[config.mk]
export PLATFORM = asap7
export DESIGN_NAME = hazard_ctrl_flat
export DESIGN_NICKNAME = d
export VERILOG_FILES = /design/src/rtl/hazard_pkg.sv /design/src/rtl/hazard_ctrl_if.sv /design/src/rtl/hazard_ctrl_md_busy_cnt.sv /design/src/rtl/hazard_ctrl.sv /design/src/flat_wrapper.sv
export SDC_FILE = /design/constraint.sdc
export NUM_CORES = 1
export LEC_CHECK = 0
export BUFFER_PORTS_ARGS = -buffer_cell BUFx2_ASAP7_75t_R
export CORE_MARGIN = 2
export CORE_UTILIZATION = 45
export CORNER = BC
export DETAILED_ROUTE_END_ITERATION = 6
export HOLD_SLACK_MARGIN = 6.0
export PLACE_DENSITY = 0.71
export SLEW_MARGIN = 10
export SYNTH_ARGS = -nofsm -noshare
export SYNTH_HDL_FRONTEND = slang
export SYNTH_SLANG_ARGS = --single-unit
[constraint.sdc]
# times in ps, capacitances in fF
create_clock -name clk -period 200 [get_ports clk]
set_clock_uncertainty 10 [all_clocks]
set_input_delay 10 -clock clk [delete_from_list [all_inputs] [get_ports clk]]
set_output_delay 10 -clock clk [all_outputs]
set_load 0.5 [all_outputs]
[src/rtl/hazard_pkg.sv]
// Shared types for the MIPS hazard controller: forwarding selects, Tuse/Tnew
// encodings, the per-stage shadow record and small compare helpers.
package hazard_pkg;

    typedef enum logic [1:0] {
        FWD_RF = 2'd0,
        FWD_E  = 2'd1,
        FWD_M  = 2'd2,
        FWD_W  = 2'd3
    } fwd_sel_t;

    // Tuse: stage in which the operand is first consumed.
    localparam logic [1:0] TUSE_D = 2'd0;
    localparam logic [1:0] TUSE_E = 2'd1;
    localparam logic [1:0] TUSE_M = 2'd2;

    // Tnew: cycles after entering E until the result can be forwarded.
    localparam logic [1:0] TNEW_RDY  = 2'd0;
    localparam logic [1:0] TNEW_ALU  = 2'd1;
    localparam logic [1:0] TNEW_LOAD = 2'd2;

    typedef logic [4:0] reg_idx_t;

    typedef struct packed {
        reg_idx_t   dst;
        logic [1:0] tnew;
        reg_idx_t   rs;
        reg_idx_t   rt;
        logic       rs_use;
        logic       rt_use;
        logic       md;
        logic       div;
    } stage_t;

    function automatic logic [1:0] tnew_dec(input logic [1:0] t);
        return (t == TNEW_RDY) ? TNEW_RDY : t - 2'd1;
    endfunction

    // $0 is hardwired, so it never matches a producer.
    function automatic logic src_hit(input reg_idx_t dst, input reg_idx_t src);
        return (src != 5'd0) && (dst == src);
    endfunction

    function automatic fwd_sel_t fwd_select(input logic e_rdy, input logic m_rdy,
                                            input logic w_rdy);
        if (e_rdy)
            return FWD_E;
        else if (m_rdy)
            return FWD_M;
        else if (w_rdy)
            return FWD_W;
        else
            return FWD_RF;
    endfunction

endpackage

[src/rtl/hazard_ctrl_if.sv]
// D-stage hazard request bundle and the controller's stall/forward responses.
interface hazard_ctrl_if;
    import hazard_pkg::*;

    reg_idx_t   d_rs;
    reg_idx_t   d_rt;
    logic       d_rs_use;
    logic       d_rt_use;
    logic [1:0] d_tuse_rs;
    logic [1:0] d_tuse_rt;
    reg_idx_t   d_dst;
    logic [1:0] d_tnew;
    logic       d_md_start;
    logic       d_md_div;
    logic       d_md_use;

    logic       stall;
    fwd_sel_t   fwd_d_rs;
    fwd_sel_t   fwd_d_rt;
    fwd_sel_t   fwd_e_rs;
    fwd_sel_t   fwd_e_rt;
    logic       md_busy;

    modport master (
        output d_rs, d_rt, d_rs_use, d_rt_use, d_tuse_rs, d_tuse_rt,
               d_dst, d_tnew, d_md_start, d_md_div, d_md_use,
        input  stall, fwd_d_rs, fwd_d_rt, fwd_e_rs, fwd_e_rt, md_busy
    );

    modport slave (
        input  d_rs, d_rt, d_rs_use, d_rt_use, d_tuse_rs, d_tuse_rt,
               d_dst, d_tnew, d_md_start, d_md_div, d_md_use,
        output stall, fwd_d_rs, fwd_d_rt, fwd_e_rs, fwd_e_rt, md_busy
    );

endinterface

[src/rtl/hazard_ctrl_md_busy_cnt.sv]
// Multiply/divide busy window: loads the op latency as the op leaves E,
// then counts down to zero; busy while nonzero.
module md_busy_cnt #(
    parameter int MULT_CYCLES = 5,
    parameter int DIV_CYCLES  = 10,
    parameter int CNT_W       = 4
) (
    input  logic clk,
    input  logic reset,
    input  logic load,
    input  logic load_div,
    output logic busy
);

    logic [CNT_W-1:0] cnt;

    // NOTE: sequential state is written only with non-blocking assignments so
    // every flop samples its inputs as they were before the edge.
    always_ff @(posedge clk) begin
        if (reset)
            cnt <= '0;
        else if (load)
            cnt <= load_div ? CNT_W'(DIV_CYCLES) : CNT_W'(MULT_CYCLES);
        else if (cnt != '0)
            cnt <= cnt - CNT_W'(1);
    end

    assign busy = (cnt != '0);

endmodule

[src/rtl/hazard_ctrl.sv]
// Central hazard controller for the 5-stage MIPS pipeline. Define FWD_EN to
// enable bypassing; otherwise consumers wait until the producer has written back.
module hazard_ctrl
    import hazard_pkg::*;
#(
    parameter int MULT_CYCLES = 5,
    parameter int DIV_CYCLES  = 10,
    parameter int CNT_W       = 4
) (
    input logic          clk,
    input logic          reset,
    hazard_ctrl_if.slave bus
);

    stage_t     d_fields;
    stage_t     e_q;
    reg_idx_t   m_dst;
    logic [1:0] m_tnew;
    reg_idx_t   w_dst;

    logic       rs_stall;
    logic       rt_stall;
    logic       md_stall;
    logic       stall;
    logic       md_busy;

    fwd_sel_t   fwd_d_rs;
    fwd_sel_t   fwd_d_rt;
    fwd_sel_t   fwd_e_rs;
    fwd_sel_t   fwd_e_rt;

    assign d_fields = '{
        dst:    bus.d_dst,
        tnew:   bus.d_tnew,
        rs:     bus.d_rs,
        rt:     bus.d_rt,
        rs_use: bus.d_rs_use,
        rt_use: bus.d_rt_use,
        md:     bus.d_md_start,
        div:    bus.d_md_div
    };

    // Shadow pipeline; a stalled D slot turns into an all-zero bubble in E.
    always_ff @(posedge clk) begin
        if (reset) begin
            e_q    <= '0;
            m_dst  <= '0;
            m_tnew <= '0;
            w_dst  <= '0;
        end else begin
            w_dst  <= m_dst;
            m_dst  <= e_q.dst;
            m_tnew <= tnew_dec(e_q.tnew);
            e_q    <= stall ? '0 : d_fields;
        end
    end

`ifdef FWD_EN
    assign rs_stall = bus.d_rs_use &&
        ((src_hit(e_q.dst, bus.d_rs) && (e_q.tnew > bus.d_tuse_rs)) ||
         (src_hit(m_dst,   bus.d_rs) && (m_tnew   > bus.d_tuse_rs)));
    assign rt_stall = bus.d_rt_use &&
        ((src_hit(e_q.dst, bus.d_rt) && (e_q.tnew > bus.d_tuse_rt)) ||
         (src_hit(m_dst,   bus.d_rt) && (m_tnew   > bus.d_tuse_rt)));

    always_comb begin
        fwd_d_rs = fwd_select(src_hit(e_q.dst, bus.d_rs) && (e_q.tnew == TNEW_RDY),
                              src_hit(m_dst,   bus.d_rs) && (m_tnew   == TNEW_RDY),
                              src_hit(w_dst,   bus.d_rs));
        fwd_d_rt = fwd_select(src_hit(e_q.dst, bus.d_rt) && (e_q.tnew == TNEW_RDY),
                              src_hit(m_dst,   bus.d_rt) && (m_tnew   == TNEW_RDY),
                              src_hit(w_dst,   bus.d_rt));
        // E operands can only be sourced from older stages (M, then W).
        fwd_e_rs = fwd_select(1'b0,
                              e_q.rs_use && src_hit(m_dst, e_q.rs) && (m_tnew == TNEW_RDY),
                              e_q.rs_use && src_hit(w_dst, e_q.rs));
        fwd_e_rt = fwd_select(1'b0,
                              e_q.rt_use && src_hit(m_dst, e_q.rt) && (m_tnew == TNEW_RDY),
                              e_q.rt_use && src_hit(w_dst, e_q.rt));
    end
`else
    // No bypass network and no regfile write-through: hold until past W.
    assign rs_stall = bus.d_rs_use &&
        (src_hit(e_q.dst, bus.d_rs) || src_hit(m_dst, bus.d_rs) || src_hit(w_dst, bus.d_rs));
    assign rt_stall = bus.d_rt_use &&
        (src_hit(e_q.dst, bus.d_rt) || src_hit(m_dst, bus.d_rt) || src_hit(w_dst, bus.d_rt));

    assign fwd_d_rs = FWD_RF;
    assign fwd_d_rt = FWD_RF;
    assign fwd_e_rs = FWD_RF;
    assign fwd_e_rt = FWD_RF;

    logic unused_fwd_fields;
    assign unused_fwd_fields = ^{bus.d_tuse_rs, bus.d_tuse_rt, m_tnew,
                                 e_q.rs, e_q.rt, e_q.rs_use, e_q.rt_use};
`endif

    assign md_stall = bus.d_md_use && (e_q.md || md_busy);
    assign stall    = rs_stall || rt_stall || md_stall;

    md_busy_cnt #(
        .MULT_CYCLES (MULT_CYCLES),
        .DIV_CYCLES  (DIV_CYCLES),
        .CNT_W       (CNT_W)
    ) u_md_busy_cnt (
        .clk      (clk),
        .reset    (reset),
        .load     (e_q.md),
        .load_div (e_q.div),
        .busy     (md_busy)
    );

    assign bus.stall    = stall;
    assign bus.fwd_d_rs = fwd_d_rs;
    assign bus.fwd_d_rt = fwd_d_rt;
    assign bus.fwd_e_rs = fwd_e_rs;
    assign bus.fwd_e_rt = fwd_e_rt;
    assign bus.md_busy  = md_busy;

endmodule

[src/flat_wrapper.sv]
// flat-port wrapper written by rule: the top's interface ports become plain ports
module hazard_ctrl_flat import hazard_pkg::*;
#(
    parameter int MULT_CYCLES = 5,
    parameter int DIV_CYCLES  = 10,
    parameter int CNT_W       = 4
)
  (clk, reset, bus_d_rs, bus_d_rt, bus_d_rs_use, bus_d_rt_use, bus_d_tuse_rs, bus_d_tuse_rt, bus_d_dst, bus_d_tnew, bus_d_md_start, bus_d_md_div, bus_d_md_use, bus_stall, bus_fwd_d_rs, bus_fwd_d_rt, bus_fwd_e_rs, bus_fwd_e_rt, bus_md_busy);
  hazard_ctrl_if bus_i ();
  input logic clk;
  input logic reset;
  input wire logic [$bits(bus_i.d_rs)-1:0] bus_d_rs;
  input wire logic [$bits(bus_i.d_rt)-1:0] bus_d_rt;
  input wire logic [$bits(bus_i.d_rs_use)-1:0] bus_d_rs_use;
  input wire logic [$bits(bus_i.d_rt_use)-1:0] bus_d_rt_use;
  input wire logic [$bits(bus_i.d_tuse_rs)-1:0] bus_d_tuse_rs;
  input wire logic [$bits(bus_i.d_tuse_rt)-1:0] bus_d_tuse_rt;
  input wire logic [$bits(bus_i.d_dst)-1:0] bus_d_dst;
  input wire logic [$bits(bus_i.d_tnew)-1:0] bus_d_tnew;
  input wire logic [$bits(bus_i.d_md_start)-1:0] bus_d_md_start;
  input wire logic [$bits(bus_i.d_md_div)-1:0] bus_d_md_div;
  input wire logic [$bits(bus_i.d_md_use)-1:0] bus_d_md_use;
  output wire logic [$bits(bus_i.stall)-1:0] bus_stall;
  output wire logic [$bits(bus_i.fwd_d_rs)-1:0] bus_fwd_d_rs;
  output wire logic [$bits(bus_i.fwd_d_rt)-1:0] bus_fwd_d_rt;
  output wire logic [$bits(bus_i.fwd_e_rs)-1:0] bus_fwd_e_rs;
  output wire logic [$bits(bus_i.fwd_e_rt)-1:0] bus_fwd_e_rt;
  output wire logic [$bits(bus_i.md_busy)-1:0] bus_md_busy;
  assign bus_i.d_rs = bus_d_rs;
  assign bus_i.d_rt = bus_d_rt;
  assign bus_i.d_rs_use = bus_d_rs_use;
  assign bus_i.d_rt_use = bus_d_rt_use;
  assign bus_i.d_tuse_rs = bus_d_tuse_rs;
  assign bus_i.d_tuse_rt = bus_d_tuse_rt;
  assign bus_i.d_dst = bus_d_dst;
  assign bus_i.d_tnew = bus_d_tnew;
  assign bus_i.d_md_start = bus_d_md_start;
  assign bus_i.d_md_div = bus_d_md_div;
  assign bus_i.d_md_use = bus_d_md_use;
  assign bus_stall = bus_i.stall;
  assign bus_fwd_d_rs = bus_i.fwd_d_rs;
  assign bus_fwd_d_rt = bus_i.fwd_d_rt;
  assign bus_fwd_e_rs = bus_i.fwd_e_rs;
  assign bus_fwd_e_rt = bus_i.fwd_e_rt;
  assign bus_md_busy = bus_i.md_busy;
  hazard_ctrl #(.MULT_CYCLES(MULT_CYCLES), .DIV_CYCLES(DIV_CYCLES), .CNT_W(CNT_W)) u_core (.clk(clk), .reset(reset), .bus(bus_i));
endmodule
Word-level counts from Yosys, hierarchy flattened
Cells that the tools add are included.

word-level totals
  memories = 0
  latch bits = 0
  output and inout port bits = 10
  bits in writable memories = 0
  logic and storage cells = 37
  memory bits (read-only) = 0
  input port bits = 28
  register bits = 21

cells by class
  div/mod/pow operators = 0
  order comparisons = 0
  shift-type cells = 0
  bitwise logic cells = 0
  eq/ne operators = 6
  $mul = 0
  reductions and logical operators = 21
  add/sub/neg operators = 1
  mux-type cells = 3

operator list
  kind                   number
  $eq A5 B5 Y1           6
  $mux W4                3
  $reduce_bool A5 Y1     2
  $logic_and A1 B1 Y1    9
  $logic_or A1 B1 Y1     7
  $reduce_bool A4 Y1     1
  $sub A4 B1 Y4 const B  1
  $reduce_bool A2 Y1     1
  $reduce_or A2 Y1       1

Longest topological paths before layout
Gate-level depths: netlist of run 1.

  word-level depth = 8
  gate-level depth with buffers = 4
  gate-level depth less buffers = 4

Cells and area by module
Synthesis of run 1 repeated with hierarchy kept, for this count alone.

second synthesis, totals
  cell total of the unflattened synthesis = 115
  area total of the unflattened synthesis = 17.350 µm²

by module, submodules not included
  module       area an instance (µm²)  cells each  instances  seq. area each (µm²)
  hazard_ctrl  14.113                  92          1          4.957
  md_busy_cnt  3.237                   23          1          1.166

Least setup slack after synthesis of run 1
No wires, ideal clock.

  path kind = reg2reg
  start point = register u_core.m_dst[0]
  end point = register u_core.e_q[0] in the netlist's numbering
  setup slack = 34.9 ps
  arrival = 147.8 ps
  period minus slack after synthesis = 165.1 ps
  setup time = 7.3 ps
  stages on the path, launching flop included = 5
  cell sequence = DFFHQNx1 XNOR2x2 OR5x1 OA22x2 AND5x1

on the way
  cells in the longest elaborated chain, start to end = 8
  elaborated cells on any way between the ends = 13

ends and longest elaborated chain
  what                                                        line                                  RTL
  from (decl)                                                 hazard_ctrl.sv:17                     reg_idx_t m_dst;
  from (signal assigned)                                      hazard_ctrl.sv:52                     m_dst <= e_q.dst;
  $eq A5 B5 Y1                                                hazard_pkg.sv:41                      return (src != 5'd0) && (dst == src);
  $logic_and A1 B1 Y1                                         hazard_pkg.sv:41
  $logic_or A1 B1 Y1, on equally long branches (2 in series)  hazard_ctrl.sv:84, hazard_ctrl.sv:86
  $logic_and A1 B1 Y1, on equally long branches               hazard_ctrl.sv:83, hazard_ctrl.sv:85
  $logic_or A1 B1 Y1 * (2 in series)                          hazard_ctrl.sv:99                     assign stall = rs_stall || rt_stall || md_stall;
  $reduce_or A2 Y1 (no line) *                                -
  to (signal assigned)                                        hazard_ctrl.sv:54                     e_q <= stall ? '0 : d_fields;
  to (decl)                                                   hazard_ctrl.sv:16                     stage_t e_q;

Every way passes the cells marked *; elsewhere a longest branch is shown, timed or not.
A chain may end at the register's enable or synchronous reset.

Final worst setup path of run 1
  start point = register u_core.m_dst[0]
  end point = output port bus_stall

on the way
  cells in the longest elaborated chain, start to end = 7
  elaborated cells on any way between the ends = 12

ends and longest elaborated chain
  what                                                        line                                  RTL
  $eq A5 B5 Y1                                                hazard_pkg.sv:41
  $logic_and A1 B1 Y1                                         hazard_pkg.sv:41
  $logic_or A1 B1 Y1, on equally long branches (2 in series)  hazard_ctrl.sv:84, hazard_ctrl.sv:86
  $logic_and A1 B1 Y1, on equally long branches               hazard_ctrl.sv:83, hazard_ctrl.sv:85
  $logic_or A1 B1 Y1 * (2 in series)                          hazard_ctrl.sv:99
  to (decl)                                                   flat_wrapper.sv:23                    output wire logic [$bits(bus_i.stall)-1:0] bus_stall;

Marks and branches as above.

==> metrics, run 1 <==
full die area=102.4 um^2; Synth area leaders=DFFHQNx1, XNOR2x2, NOR2x1; Setup Crit Path Kind=reg2out; Ports=38; failing checks=negative setup slack; Seq cells post-synth=21; Port Buf Inserts=23; Placement Setup Slack=18.27 ps; CTS sink cnt=21; design area=22.45 um^2; Syn Inst Count=112; Synth cell types=21; number of synthesis warnings=1; CTS HTree Levels=1; Tmin final=212.0 ps; R2R cell count=6; ant diodes=0; Min-Delay Path Depth=5; crit path max-delay cell type=DFFHQNx1; Hold Crit Start=bus_d_dst[1]; # rows=22; post-synth top area share=36.36%; DR vias=1218; root buffer cell=BUFx2; R2R Path Start=u_core.e_q[16]; initial drt markers=11; final antenna-violating net count=0; status=finished with violations; Area after DPL=19.45 um^2; IR drop worst, VDD=6.952 mV; first-pass GRT wire length=551 um; CP max stage delay=49 ps; largest net degree at the start of global routing=13; M4 wire length=42 um; setup TNS=-12.05 ps; worst slew pin tran=49.43 ps; crit path DAT=192 ps; Core ar.=35.93 um^2; Die H=10.12 um; Area Overhead vs Synth=33.33%; max-cap violation count=0; # DRC=0; Overflow after GRT=0; die width=10.12 um; leading cell type in the layout, fill and taps excluded=BUFx2; Total GRT Usage=4.309%; Worst Path Required=180 ps; leakage power total=14.66 nW; fin cells=214; final WL=347 um; CTS buffer count=3; vias per inst=5.692; share of cells above drive strength 1=58.82%; Layout Nets=199; vias in the first global route=1171; unrepaired setup endpoints after global routing=yes; CP endpoint kind=output pin; most frequent cells in the layout=BUFx2, XNOR2x2, DFFHQNx1; Power Dens Cells=24990 nW/um^2; DP HPWL=272.3 um; wl on M2=131 um; sequential cell area fraction in the yosys report=36.36%; CP max FO=3; Setup-failing EPs final=1; Max Clk Rate=4716 MHz; hold crit path type=in2reg; starting density of the core=46.88%; critical-path cell list=XNOR2x2 > OR5x1 > OA22x2 > NAND3x1 > BUFx3; CTS tree=done; routability cong.=0.5063; CTS max path bufs=2; Clock transition at path regs=26 ps; setup ws final=-12.05 ps; largest area contributor in the netlist=DFFHQNx1; Pwr Total=0.5611 mW; Max-slew headroom=84.55%; clock latency on the worst-skew pair=35 ps; Setup crit start=u_core.m_dst[0]; Slew Viols, Final=0; WL M3=159 um; DRT Pass-1 Iters=4; fin crit share=106.0%; dpl cells=177; drt wl/cell=1.621 um; syn_area_per_cell=0.1504 um^2; Fin. Hold Viols=0; startpoint types=flip-flop; synthesized area=16.84 um^2
## layout make-up
class                   instances  area (um^2)
well taps                      44        1.283
clock buffers                   4       0.4520
inverters                       4       0.1750
repair buffers                 56        4.228
fillers                       180        13.47
multi-input cells              77        9.842
tie cells                       8       0.3499
flip-flops and latches         21        6.124
## critical path, delay by kind of cell (launching register included)
kind / cells / cell delay (ps)
DFF: 1 / 49
AOI/OAI and AO/OA: 1 / 21
buffers and inverters: 1 / 14
xor gates and xnor gates: 1 / 27
and+or+nand+nor: 2 / 46
## report_power, final
| part | internal, mW | leakage, nW | switching, mW |
|---|---|---|---|
| clock | 0.0542 | 0.359 | 0.0488 |
| sequential | 0.199 | 3.42 | 0.0274 |
| combinational | 0.154 | 10.9 | 0.0774 |
## sequential cells by signal, indices dropped and copies added (netlist names)
register / flops
u_core.e_q: 7
u_core.m_dst: 5
u_core.w_dst: 5
u_core.u_md_busy_cnt.cnt: 4
## Yosys cell counts (all sizes together)
| cell type | number |
|---|---|
| OR5 | 8 |
| NAND2 | 4 |
| AO31 | 1 |
| OA211 | 2 |
| DFFHQN | 21 |
| XOR2 | 1 |
| OR2 | 1 |
| AND2 | 1 |
| OA22 | 1 |
| OA21 | 2 |
| TIELO | 1 |
| AO21 | 2 |
| NAND3 | 1 |
| OR3 | 2 |
| XNOR2 | 30 |
| AND5 | 8 |
| NOR2 | 11 |
| AND3 | 2 |
| INV | 4 |
| BUF | 9 |
## cells by family (layout without fill, tap and decap cells)
group | count (synthesis) | in the layout | synth area share [%]
compound gates | 8 | 8 | 5.974
xor+xnor | 31 | 31 | 29.52
buf+inv | 13 | 64 | 4.935
flops | 21 | 21 | 36.36
other cells | 1 | 8 | 0.2597
simple gates | 38 | 38 | 22.94
## timing repair
item	CTS	global route
setup buffers	9	0
pin swaps	6	0
gates resized for setup	1	0
hold buffers	24	0
endpoints found under the hold margin	19	0
setup endpoints to repair	1	1
## final timing paths
check,end,slack [ps]
worst min register to register,u_core.m_dst[0],33
worst max register to register,u_core.e_q[18],10
worst max-delay path,bus_stall,-12
worst min-delay path,u_core.e_q[17],12
## layer usage
layer	up-vias	part of all wire, %	global-route usage [%]
M5	0	3.7	1.493
M3	79	46	8.712
M7	-	0	0
M2	629	38	8.527
M6	0	0	0
M1	494	-	-
M4	16	12	2.214
## stage by stage
stage / hold WS (ps) / utilization (%)
3_5_place_dp: 15.82 / 54.14
2_1_floorplan: -3.680 / -
5_1_grt: 10.17 / 62.50
3_3_place_gp: 15.72 / 54.14
6_report: 11.75 / 62.50
4_1_cts: 10.82 / 62.50
No activity file was read; power rests on OpenSTA's default activity.
==> inputs of run 2 (changes only) <==
--- a/config.mk
+++ b/config.mk
@@ -5,6 +5,7 @@
 export SDC_FILE = /design/constraint.sdc
 export NUM_CORES = 1
 export LEC_CHECK = 0
+export ABC_AREA = 1
 export BUFFER_PORTS_ARGS = -buffer_cell BUFx2_ASAP7_75t_R
 export CORE_MARGIN = 2
 export CORE_UTILIZATION = 45
==> run 2 against run 1 <==
The flow still finishes with violations (negative setup slack). Synthesized cell count increased by 16%. Utilization increased by 1.4 points. Highest routed layer unchanged. Cell count increased by 9.8%. Worst hold slack got worse by 5.5 ps. Combinational power about the same. Non-clock buffer count increased by 3. Critical endpoint unchanged. Die area increased by 4.4%.
==> metrics, run 2 <==
largest area contributor in the netlist=DFFHQNx1; DR vias=1199 (-1.6%); setup ws final=-1.105 ps (+10.94 ps); Setup crit start=u_core.m_dst[2]; most frequent cells in the layout=BUFx2, NOR2x1, XNOR2x2; CTS buffer count=3 (unchanged); CP top delay family=flip-flops; R2R Path Start=u_core.m_dst[2]; starting density of the core=48.55% (+1.7 points); CP endpoint=bus_stall; Core ar.=37.21 um^2 (+3.6%); Filler cells=199 (+11%); Setup-failing EPs final=1 (unchanged); Clock transition at path regs=25 ps (about the same); syn_area_per_cell=0.1390 um^2 (-7.6%); Overflow after GRT=0 (unchanged); clock latency on the worst-skew pair=34 ps (about the same); crit path max-delay cell type=DFFHQNx1; Max Clk Rate=4973 MHz (+5.4%); root buffer cell=BUFx2; CP max stage delay=50 ps (about the same); synthesized area=18.07 um^2 (+7.3%); crit path DAT=181 ps (-11 ps); CTS max path bufs=2 (unchanged); setup TNS=-1.105 ps (+10.94 ps); hold crit path type=in2reg; worst r2r dst=u_core.e_q[16]; Layout Nets=220 (+11%); Tmin final=201.1 ps (-10.94 ps); Slew Viols, Final=0 (unchanged); share of cells above drive strength 1=52.88% (-5.9 points); wl on M2=123 um (-6.1%); number of synthesis warnings=1 (unchanged); DRT Pass-1 Iters=2 (-2); max reg flops=7 (unchanged); Ports=38 (unchanged); Hold Worst Slack=6.298 ps (-5.456 ps); Placement Setup Slack=16.46 ps (-1.807 ps); CTS sink cnt=21 (unchanged); Area Overhead vs Synth=31.72%; Buf/Inv on CP=1 (unchanged); Total GRT Usage=3.841% (-0.47 points); status=finished with violations; WL M3=164 um (+3.1%); leading cell type in the layout, fill and taps excluded=BUFx2; top post-synthesis cells by count=NOR2x1, XNOR2x2, DFFHQNx1; Synth area leaders=DFFHQNx1, XNOR2x2, NOR2x1; Setup Crit Path Kind=reg2out; Die H=10.34 um (+2.2%); Port Buf Inserts=23 (unchanged); Most flops, register=u_core.e_q; startpoint types=flip-flop; # rows=22 (unchanged); Area after DPL=20.67 um^2 (+6.3%); sequential cell area fraction in the yosys report=33.90% (-2.5 points); Pwr Total=0.5193 mW (-7.5%); vias per inst=5.102 (-10%); # DRC=0 (unchanged); R2R setup slack=15 ps (+5 ps); IR drop worst, VDD=6.196 mV (-11%); WP depth=6 (+1); CTS HTree Levels=1 (unchanged); ant diodes=0 (unchanged); CTS tree=done; Syn Inst Count=130 (+16%); max-cap violation count=0 (unchanged); final design utilization=63.95% (+1.4 points); first-pass GRT wire length=525 um (-4.7%); Seq cells post-synth=21 (unchanged); Synth cell types=23 (+9.5%); routability cong.=0.5130 (+1.3%); R2R cell count=7 (+1); post-synth top area share=33.90% (-2.5 points); DP HPWL=278.3 um (+2.2%); Synth async-reset ratio=0% (unchanged); fin crit share=100.6% (-5.5 points); M4 wire length=17 um (-60%); CP endpoint kind=output pin; fin cells=235 (+9.8%); full die area=106.8 um^2 (+4.4%); drt wl/cell=1.417 um (-13%); Max-slew headroom=86.78% (+2.2 points); leakage power total=15.39 nW (+5.0%); design area=23.79 um^2 (+6.0%); Hold Crit Start=reset; Largest regs=u_core.e_q x7, u_core.m_dst x5, u_core.w_dst x5; critical-path cell list=XNOR2x2 > OR3x1 > OAI22x1 > OAI21x1 > NAND2x1 > BUFx3; initial drt markers=10 (-1); die width=10.34 um (+2.2%); Power Dens Cells=21820 nW/um^2 (-13%); largest net degree at the start of global routing=12 (-1); vias in the first global route=1210 (+3.3%); CP max FO=3 (unchanged); worst slew pin tran=42.29 ps (-7.138 ps); top-count cell post-synth=NOR2x1; Worst Path Required=180 ps (about the same); Fin. Hold Viols=0 (unchanged); Post-synth top flop=DFFHQNx1; unrepaired setup endpoints after global routing=yes; final WL=333 um (-4.0%); dpl cells=195 (+10%); final antenna-violating net count=0 (unchanged); failing checks=negative setup slack
run 2: worst register-to-register path: stages, from the launching register on:
cell      delay (ps)
DFFHQNx1          50
XNOR2x2           29
OR3x1             22
OAI22x1           10
OAI21x1           11
BUFx3             17
NAND3x2           22
NOR2x1            13
run 2: layer usage:
metal  part of all wire (%)  GRT usage, %
M2                       37         6.785
M3                       49         8.197
M4                      5.1         1.337
M5                      8.1         2.290
M6                        0             0
M7                        0             0
run 2: worst min path at each step:
stage	cells after the start	slack, ps	to
after floorplan	2	2	u_core.e_q[0]
after global placement	3	14	u_core.e_q[18]
after detailed placement	3	15	u_core.e_q[19]
after CTS	4	6	u_core.w_dst[0]
after global routing	4	6	u_core.w_dst[3]
final	4	6	u_core.u_md_busy_cnt.cnt[0]
run 2: cells by family (layout without fill, tap and decap cells):
| group | Yosys count | after routing | share of synthesized area (%) |
|---|---|---|---|
| xor gates and xnor gates | 30 | 30 | 26.63 |
| DFF | 21 | 21 | 33.90 |
| and+or+nand+nor | 46 | 46 | 26.15 |
| buffers and inverters | 21 | 75 | 6.538 |
| other | 1 | 8 | 0.2421 |
| AOI/OAI and AO/OA | 11 | 11 | 6.538 |
run 2: where the power goes:
part / leakage, nW / switching, mW / internal (mW)
Clock: 0.174 / 0.0460 / 0.0268
Sequential: 3.42 / 0.0224 / 0.196
Combinational: 11.8 / 0.0940 / 0.134
run 2: cell type report:
type                    instances  area [um^2]  share of cell area [%]
flip-flops and latches         21        6.124                   25.74
well taps                      44        1.283                   5.392
multi-input cells              87        10.72                   45.04
tie cells                       8       0.3499                   1.471
inverters                      12       0.5249                   2.206
repair buffers                 59        4.505                   18.93
clock buffers                   4       0.2916                   1.225
run 2: what timing repair did:
item                                    CTS  global route
setup buffers                            10             3
gates resized for setup                   1             0
endpoints found under the setup margin    1             1
pin swaps                                10             5
hold buffers                             23             0
hold endpoints to repair                 17             0
